[config.mk]
export PLATFORM = ihp-sg13g2
export DESIGN_NAME = nabp_swap_control
export DESIGN_NICKNAME = d
export VERILOG_FILES = /design/src/rtl/nabp_swap_control.sv
export SDC_FILE = /design/constraint.sdc
export NUM_CORES = 1
export LEC_CHECK = 0
export BUFFER_PORTS_ARGS = -buffer_cell sg13g2_buf_1
export CAP_MARGIN = 20
export CORE_MARGIN = 25
export CORE_UTILIZATION = 56
export CTS_CLUSTER_SIZE = 4
export DETAILED_ROUTE_END_ITERATION = 10
export PLACE_DENSITY = 0.81
export SLEW_MARGIN = 15
export SYNTH_ARGS = -nofsm -noshare
export SYNTH_HDL_FRONTEND = slang
export SYNTH_SLANG_ARGS = --single-unit
[constraint.sdc]
create_clock -name clk -period 1.6 [get_ports clk]
set_input_delay 0 -clock clk [delete_from_list [all_inputs] [get_ports clk]]
set_output_delay 0 -clock clk [all_outputs]
set_load 0.005 [all_outputs]
[src/rtl/nabp_swap_control.sv]
// Swap/iteration controller for a pair of swappable processing units: arbitrates
// next_itr grants, hands out accumulator parameters, and pairs up swap requests.
module nabp_swap_control #(
  parameter int pItrs       = 8,
  parameter int pItrWidth   = 8,
  parameter int pShW        = 16,
  parameter int pMpInitW    = 16,
  parameter int pMpBaseW    = 16,
  parameter int pShInit     = 0,
  parameter int pShStep     = 1,
  parameter int pMpInitInit = 0,
  parameter int pMpInitStep = 1,
  parameter int pMpBaseInit = 0,
  parameter int pMpBaseStep = 1
) (
  input  logic                 clk,
  input  logic                 reset_n,
  input  logic                 start,
  output logic                 busy,
  output logic                 done,
  output logic [pItrWidth-1:0] itr,
  input  logic                 sw0_swap,
  input  logic                 sw0_next_itr,
  output logic                 sw0_swap_ack,
  output logic                 sw0_next_itr_ack,
  output logic                 sw0_itr_valid,
  output logic [pShW-1:0]      sw0_sh_accu_base,
  output logic [pMpInitW-1:0]  sw0_mp_accu_init,
  output logic [pMpBaseW-1:0]  sw0_mp_accu_base,
  input  logic                 sw1_swap,
  input  logic                 sw1_next_itr,
  output logic                 sw1_swap_ack,
  output logic                 sw1_next_itr_ack,
  output logic                 sw1_itr_valid,
  output logic [pShW-1:0]      sw1_sh_accu_base,
  output logic [pMpInitW-1:0]  sw1_mp_accu_init,
  output logic [pMpBaseW-1:0]  sw1_mp_accu_base,
  output logic [1:0]           dbg_state
);

  // Handshake: a request is a level held until its one-cycle ack; a request
  // still high while its ack is high is ignored, so it is eligible again a cycle later.

  typedef enum logic [1:0] {ST_IDLE = 2'd0, ST_RUN = 2'd1, ST_DONE = 2'd2} state_e;

  localparam logic [pItrWidth-1:0] ITRS     = pItrWidth'(pItrs);
  localparam logic [pShW-1:0]      SH_INIT  = pShW'(pShInit);
  localparam logic [pShW-1:0]      SH_STEP  = pShW'(pShStep);
  localparam logic [pMpInitW-1:0]  MPI_INIT = pMpInitW'(pMpInitInit);
  localparam logic [pMpInitW-1:0]  MPI_STEP = pMpInitW'(pMpInitStep);
  localparam logic [pMpBaseW-1:0]  MPB_INIT = pMpBaseW'(pMpBaseInit);
  localparam logic [pMpBaseW-1:0]  MPB_STEP = pMpBaseW'(pMpBaseStep);

  state_e                 state_q, state_d;
  logic [pItrWidth-1:0]   itr_q;
  logic [pShW-1:0]        sh_acc_q;
  logic [pMpInitW-1:0]    mpi_acc_q;
  logic [pMpBaseW-1:0]    mpb_acc_q;
  logic [1:0]             exh_q;
  logic [1:0]             nack_q;
  logic                   swack_q;
  logic [1:0]             valid_q;
  logic [pShW-1:0]        sh_q  [2];
  logic [pMpInitW-1:0]    mpi_q [2];
  logic [pMpBaseW-1:0]    mpb_q [2];

  logic       run;
  logic       start_run;
  logic       have_itr;
  logic       swap_go;
  logic [1:0] elig;
  logic [1:0] gnt;

  always_comb begin
    run       = (state_q == ST_RUN);
    start_run = (state_q == ST_IDLE) && start;
    have_itr  = (itr_q < ITRS);
    elig      = {sw1_next_itr, sw0_next_itr} & ~nack_q & {2{run}};
    // Unit 0 has fixed priority; a losing unit 1 is served the following cycle.
    gnt       = {elig[1] & ~elig[0], elig[0]};
    swap_go   = run && sw0_swap && sw1_swap && !swack_q;
  end

  always_ff @(posedge clk) begin
    if (!reset_n) state_q <= ST_IDLE;
    else          state_q <= state_d;
  end

  always_comb begin
    state_d = state_q;
    case (state_q)
      ST_IDLE: if (start) state_d = ST_RUN;
      ST_RUN:  if (&exh_q) state_d = ST_DONE;
      ST_DONE: state_d = ST_IDLE;
      default: state_d = ST_IDLE;
    endcase
  end

  always_comb begin
    busy      = (state_q != ST_IDLE);
    done      = (state_q == ST_DONE);
    dbg_state = state_q;
  end

  always_ff @(posedge clk) begin
    if (!reset_n) begin
      itr_q     <= '0;
      sh_acc_q  <= '0;
      mpi_acc_q <= '0;
      mpb_acc_q <= '0;
      exh_q     <= '0;
      nack_q    <= '0;
      swack_q   <= 1'b0;
      valid_q   <= '0;
      for (int n = 0; n < 2; n++) begin
        sh_q[n]  <= '0;
        mpi_q[n] <= '0;
        mpb_q[n] <= '0;
      end
    end else begin
      nack_q  <= gnt;
      swack_q <= swap_go;
      for (int n = 0; n < 2; n++) begin
        if (gnt[n]) begin
          if (have_itr) begin
            sh_q[n]    <= sh_acc_q;
            mpi_q[n]   <= mpi_acc_q;
            mpb_q[n]   <= mpb_acc_q;
            valid_q[n] <= 1'b1;
          end else begin
            valid_q[n] <= 1'b0;
            exh_q[n]   <= 1'b1;
          end
        end
      end
      if (start_run) begin
        itr_q     <= '0;
        sh_acc_q  <= SH_INIT;
        mpi_acc_q <= MPI_INIT;
        mpb_acc_q <= MPB_INIT;
        exh_q     <= '0;
      end else if ((|gnt) && have_itr) begin
        itr_q     <= itr_q + 1'b1;
        sh_acc_q  <= sh_acc_q + SH_STEP;
        mpi_acc_q <= mpi_acc_q + MPI_STEP;
        mpb_acc_q <= mpb_acc_q + MPB_STEP;
      end
    end
  end

  assign itr              = itr_q;
  assign sw0_swap_ack     = swack_q;
  assign sw1_swap_ack     = swack_q;
  assign sw0_next_itr_ack = nack_q[0];
  assign sw1_next_itr_ack = nack_q[1];
  assign sw0_itr_valid    = valid_q[0];
  assign sw1_itr_valid    = valid_q[1];
  assign sw0_sh_accu_base = sh_q[0];
  assign sw1_sh_accu_base = sh_q[1];
  assign sw0_mp_accu_init = mpi_q[0];
  assign sw1_mp_accu_init = mpi_q[1];
  assign sw0_mp_accu_base = mpb_q[0];
  assign sw1_mp_accu_base = mpb_q[1];

endmodule

==> impl_table.tex <==
\begin{tabular}{lr}
\hline
Metric & Value \\
\hline
\multicolumn{2}{l}{\textbf{Worst setup path}} \\
\quad Critical path data required time & around 1.8 ns \\
\quad Critical Path Fanout Max & 7 \\
\quad Slowest cell delay on critical path & roughly 0.24 ns \\
\quad Worst setup path category & flop to flop \\
\quad Worst Setup Start Kind & flop \\
\quad Max stage delay cell, worst path & sg13g2\_or4\_1 \\
\quad Worst reg2reg endpoint & mpi\_acc\_q[14]\$\_SDFFE\_PP0P\_ \\
\quad R2R Path Start & itr[4]\$\_SDFFE\_PP0P\_ \\
\quad Register-to-register setup slack & approximately 0.12 ns \\
\quad Number of cells on the worst reg-to-reg path & 8 \\
\quad Family with the most delay on the worst path & simple AND/OR/NAND/NOR gates \\
\quad Worst endpoint data arrival time & between 1.5 and 2 ns \\
\quad Critical path cell sequence & or4\_1, nor2\_1, buf\_2, buf\_2, buf\_1, nand4\_1, xnor2\_1, nor2\_1 \\
\quad Critical Path End Type & flop \\
\quad Critical path buffer and inverter count & 3 \\
\multicolumn{2}{l}{\textbf{CTS}} \\
\quad Deepest level of the CTS H-tree & 5 \\
\quad Clock Sinks & around 160 \\
\quad Buffer type at the clock tree root & sg13g2\_buf\_8 \\
\quad Count of buffers added by post-CTS timing repair for setup & 0 \\
\quad Number of buffers on the longest clock path & 3 \\
\quad Worst-skew pair later-pin latency & approximately 0.37 ns \\
\quad Clock tree from TritonCTS & built \\
\quad Inserted Clock Buffers & 49 \\
\quad Clock-pin slew of the registers on the worst-case setup and hold paths & 0.03 ns \\
\multicolumn{2}{l}{\textbf{STA}} \\
\quad Total negative slack & 0 ns \\
\quad Max-fanout violation count & 1 \\
\quad Max Clk Rate & a little under 700 MHz \\
\quad Pins Over Slew Limit & 0 \\
\quad Clock period minus final worst setup slack & 1.48 ns \\
\quad Total count of hold-check failures in the final report & 0 \\
\quad Setup repair after global routing missed its margin & false \\
\quad Worst-margin pin slew & about 0.28 ns \\
\quad Total of endpoints with negative setup slack in the final report & 0 \\
\quad Clock Skew & about 0.0048 ns \\
\quad Tcrit/Tclk final & between 90\% and 100\% \\
\quad Worst rel slew slack & 88.9\% \\
\multicolumn{2}{l}{\textbf{Logic synthesis}} \\
\quad Number of cells produced by synthesis & around 700 \\
\quad Library cell with the highest instance count after synthesis & sg13g2\_dfrbpq\_1 \\
\quad Mux contribution to synthesized area & 0\% \\
\quad Top cell types by occurrence after synthesis & sg13g2\_dfrbpq\_1, sg13g2\_inv\_1, sg13g2\_nor2\_1 \\
\quad Area fraction in compound gates after synthesis & under 10\% \\
\quad Most used flip-flop cell after synthesis & sg13g2\_dfrbpq\_1 \\
\quad Sequential element share of the synthesized area & between 60\% and 70\% \\
\quad Portion of synthesized cell area occupied by the leading cell type & 60.6\% \\
\quad Count of distinct cell types in the synthesized netlist & 33 \\
\quad Count of state elements after synthesis & approximately 160 \\
\quad Dominant cell type by area after synthesis & sg13g2\_dfrbpq\_1 \\
\quad Syn. warnings & 1 \\
\quad Post-synthesis share of cell area spent on and, or, nand and nor gates & 15.9\% \\
\quad Share of the synthesized netlist area taken by xor and xnor gates & under 10\% \\
\quad Avg Synthesized Cell Area & between 15 and 20 um\^{}2 \\
\quad Cell Area, Synth & about 13000 um\^{}2 \\
\quad Main combinational cell family by area after synthesis & simple AND/OR/NAND/NOR gates \\
\quad Top post-synthesis cells by area & sg13g2\_dfrbpq\_1, sg13g2\_xnor2\_1, sg13g2\_inv\_1 \\
\multicolumn{2}{l}{\textbf{Placement}} \\
\quad Routability congestion estimate & between 0.5 and 0.6 \\
\quad Port buffer count & 120 \\
\quad Post-DP HPWL & roughly 20000 um \\
\multicolumn{2}{l}{\textbf{Finish}} \\
\quad Layout cell share with drive strength beyond 1 & 6.93\% \\
\quad Filler Cells Inserted & around 1000 \\
\quad Layout net count & roughly 1100 \\
\quad Relative area change from synthesis to final layout & 27.0\% \\
\quad Utilization of the core after routing & 73.9\% \\
\quad Number of diodes & 0 \\
\multicolumn{2}{l}{\textbf{Routing}} \\
\quad Post-route ant nets & 0 \\
\quad Detailed Routing Iterations Pass 1 & 5 \\
\quad 1st-iter DRT viols & between 300 and 400 \\
\quad Wirelength, routed & about 26000 um \\
\quad DR vias & $\sim$5700 \\
\quad Wirelength per Cell & approximately 25 um \\
\quad Residual DRC & 0 \\
\quad Mean number of vias per cell & between 5 and 6 \\
\multicolumn{2}{l}{\textbf{Floorplanning}} \\
\quad Boundary Pins & approximately 120 \\
\quad Cell Rows & 39 \\
\quad Area of the die & approximately 40000 um\^{}2 \\
\quad Die extent in x & 202 um \\
\quad Placeable core region & approximately 22000 um\^{}2 \\
\quad Tap Count & 0 \\
\quad Initial Util & a little under 60\% \\
\quad Height of the chip & approximately 200 um \\
\multicolumn{2}{l}{\textbf{Worst hold path}} \\
\quad Hold Crit Start & sw1\_next\_itr \\
\quad Hold depth & 4 \\
\quad Worst min-delay path category & input pin to flop \\
\quad Sink of the worst hold path & nack\_q[1]\$\_SDFF\_PN0\_ \\
\multicolumn{2}{l}{\textbf{Global route}} \\
\quad First-pass GRT wire length & 40100 um \\
\quad Overall fraction of global-route tracks in use & between 8 and 9\% \\
\quad Via count of the first global-routing pass & 5800 \\
\quad Maximum number of pins on one net before global-route repair & 17 \\
\quad Overflow after GRT & 0 \\
\quad Initial antenna violation count & 0 \\
\multicolumn{2}{l}{\textbf{Pwr}} \\
\quad Areal power density over the cells & between 600 and 700 nW/um\^{}2 \\
\quad Lkg Pwr & approximately 470 nW \\
\quad Worst IR drop on VDD & around 11 mV \\
\multicolumn{2}{l}{\textbf{Run status}} \\
\quad Status & finished, violations left \\
\quad Violated checks & max-fanout violations \\
\multicolumn{2}{l}{\textbf{Job}} \\
\quad Total of max-cap violations & 0 \\
\hline
\end{tabular}
[sequential cells by signal, summed over array words and instances (netlist names)]
register and flops:
exh_q 2, sh_q 32, mpb_q 32, sh_acc_q 16
mpi_acc_q 16, valid_q 2, itr 8, sw0_swap_ack 1
dbg_state 2, mpb_acc_q 16, mpi_q 32, nack_q 2
[logic make-up (layout without fill, tap and decap cells)]
group,Yosys count,count (layout)
and+or+nand+nor,235,235
other,1,161
DFF,161,161
xor gates and xnor gates,49,49
buffers and inverters,137,335
AOI/OAI and AO/OA,112,112
[worst max-delay path by stage]
stage,startpoint,slack [ns],end,cells past startpoint
after CTS,itr[4]$_SDFFE_PP0P_,0.12,mpb_q[0][7]$_DFFE_PP_,7
final,itr[4]$_SDFFE_PP0P_,0.12,mpi_acc_q[14]$_SDFFE_PP0P_,8
after floorplan,itr[4]$_SDFFE_PP0P_,0.44,mpb_q[0][10]$_DFFE_PP_,8
after global placement,itr[4]$_SDFFE_PP0P_,0.20,mpi_q[0][5]$_DFFE_PP_,7
after global routing,itr[4]$_SDFFE_PP0P_,0.01,mpi_acc_q[14]$_SDFFE_PP0P_,8
after detailed placement,itr[4]$_SDFFE_PP0P_,0.16,mpi_acc_q[14]$_SDFFE_PP0P_,8
[per-layer routing]
layer	GRT usage, %	wire length (um)	vias up
Metal1	-	-	2998
Metal2	21.7	14500	2549
Metal3	13.1	11000	101
Metal4	0.179	557	2
Metal5	0	3	-
[layout by cell type (no fill, tap or decap), types with 2 or more instances in the layout]
cell / netlist / final
sg13g2_a21o_1: 2 / 2
sg13g2_a21oi_1: 21 / 21
sg13g2_a22oi_1: 42 / 42
sg13g2_and2_1: 15 / 15
sg13g2_and3_1: 6 / 6
sg13g2_and4_1: 3 / 3
sg13g2_buf_1: 15 / 173
sg13g2_buf_16: 4 / 16
sg13g2_buf_2: 12 / 11
sg13g2_buf_4: 9 / 4
sg13g2_buf_8: 10 / 36
sg13g2_dfrbpq_1: 161 / 161
sg13g2_dlygate4sd3_1: 0 / 7
sg13g2_inv_1: 87 / 88
sg13g2_nand2_1: 58 / 58
sg13g2_nand2_2: 2 / 2
sg13g2_nand2b_1: 7 / 7
sg13g2_nand3_1: 24 / 24
sg13g2_nand4_1: 36 / 36
sg13g2_nor2_1: 61 / 61
sg13g2_nor2b_1: 2 / 2
sg13g2_nor3_1: 9 / 8
sg13g2_nor4_1: 3 / 3
sg13g2_o21ai_1: 46 / 46
sg13g2_or2_1: 2 / 2
sg13g2_or4_1: 3 / 3
sg13g2_tiehi: 1 / 161
sg13g2_xnor2_1: 44 / 44
sg13g2_xor2_1: 5 / 5
[report_power, final]
part           total [mW]  switching (mW)  internal (mW)
Sequential           5.48         0.00919           5.47
Combinational       0.226           0.165         0.0616
Clock                4.29            1.32           2.96
Total                9.99            1.50           8.50
[worst reg2reg max path: cells and delay by family, from the launching register on]
family / cells / stage delay (ns)
buffers and inverters: 3 / 0.42
DFF: 1 / 0.19
and+or+nand+nor: 4 / 0.59
xor gates and xnor gates: 1 / 0.14
[final cells by class]
cell class	count	area [um^2]	share of cell area, %
multi-input combinational	396	3890	23.5
clock inverter	1	5.44	0.0329
inverter	87	474	2.87
timing repair buffer	198	1600	9.67
tie	161	1170	7.07
sequential	161	7890	47.7
clock buffer	49	1500	9.10
[stage by stage]
stage	setup slack [ns]	hold WS, ns	std cells	cell area, um^2	power, mW
3_5_place_dp	0.159	0.156	996	14900	5.73
5_1_grt	0.00986	0.0405	1053	16500	10.2
2_1_floorplan	0.435	0.0862	855	14200	5.68
4_1_cts	0.116	0.0181	1053	16500	10.0
6_report	0.119	0.0305	1053	16500	9.99
3_3_place_gp	0.195	0.162	995	14900	5.72
[what timing repair did]
| action | in CTS | in global routing |
|---|---|---|
| gates resized for setup | 0 | 3 |
| hold buffers | 7 | 0 |
| setup endpoints to repair | 0 | 4 |
| endpoints found under the hold margin | 9 | 0 |
Note: power is estimated with default switching activity, not from simulation.
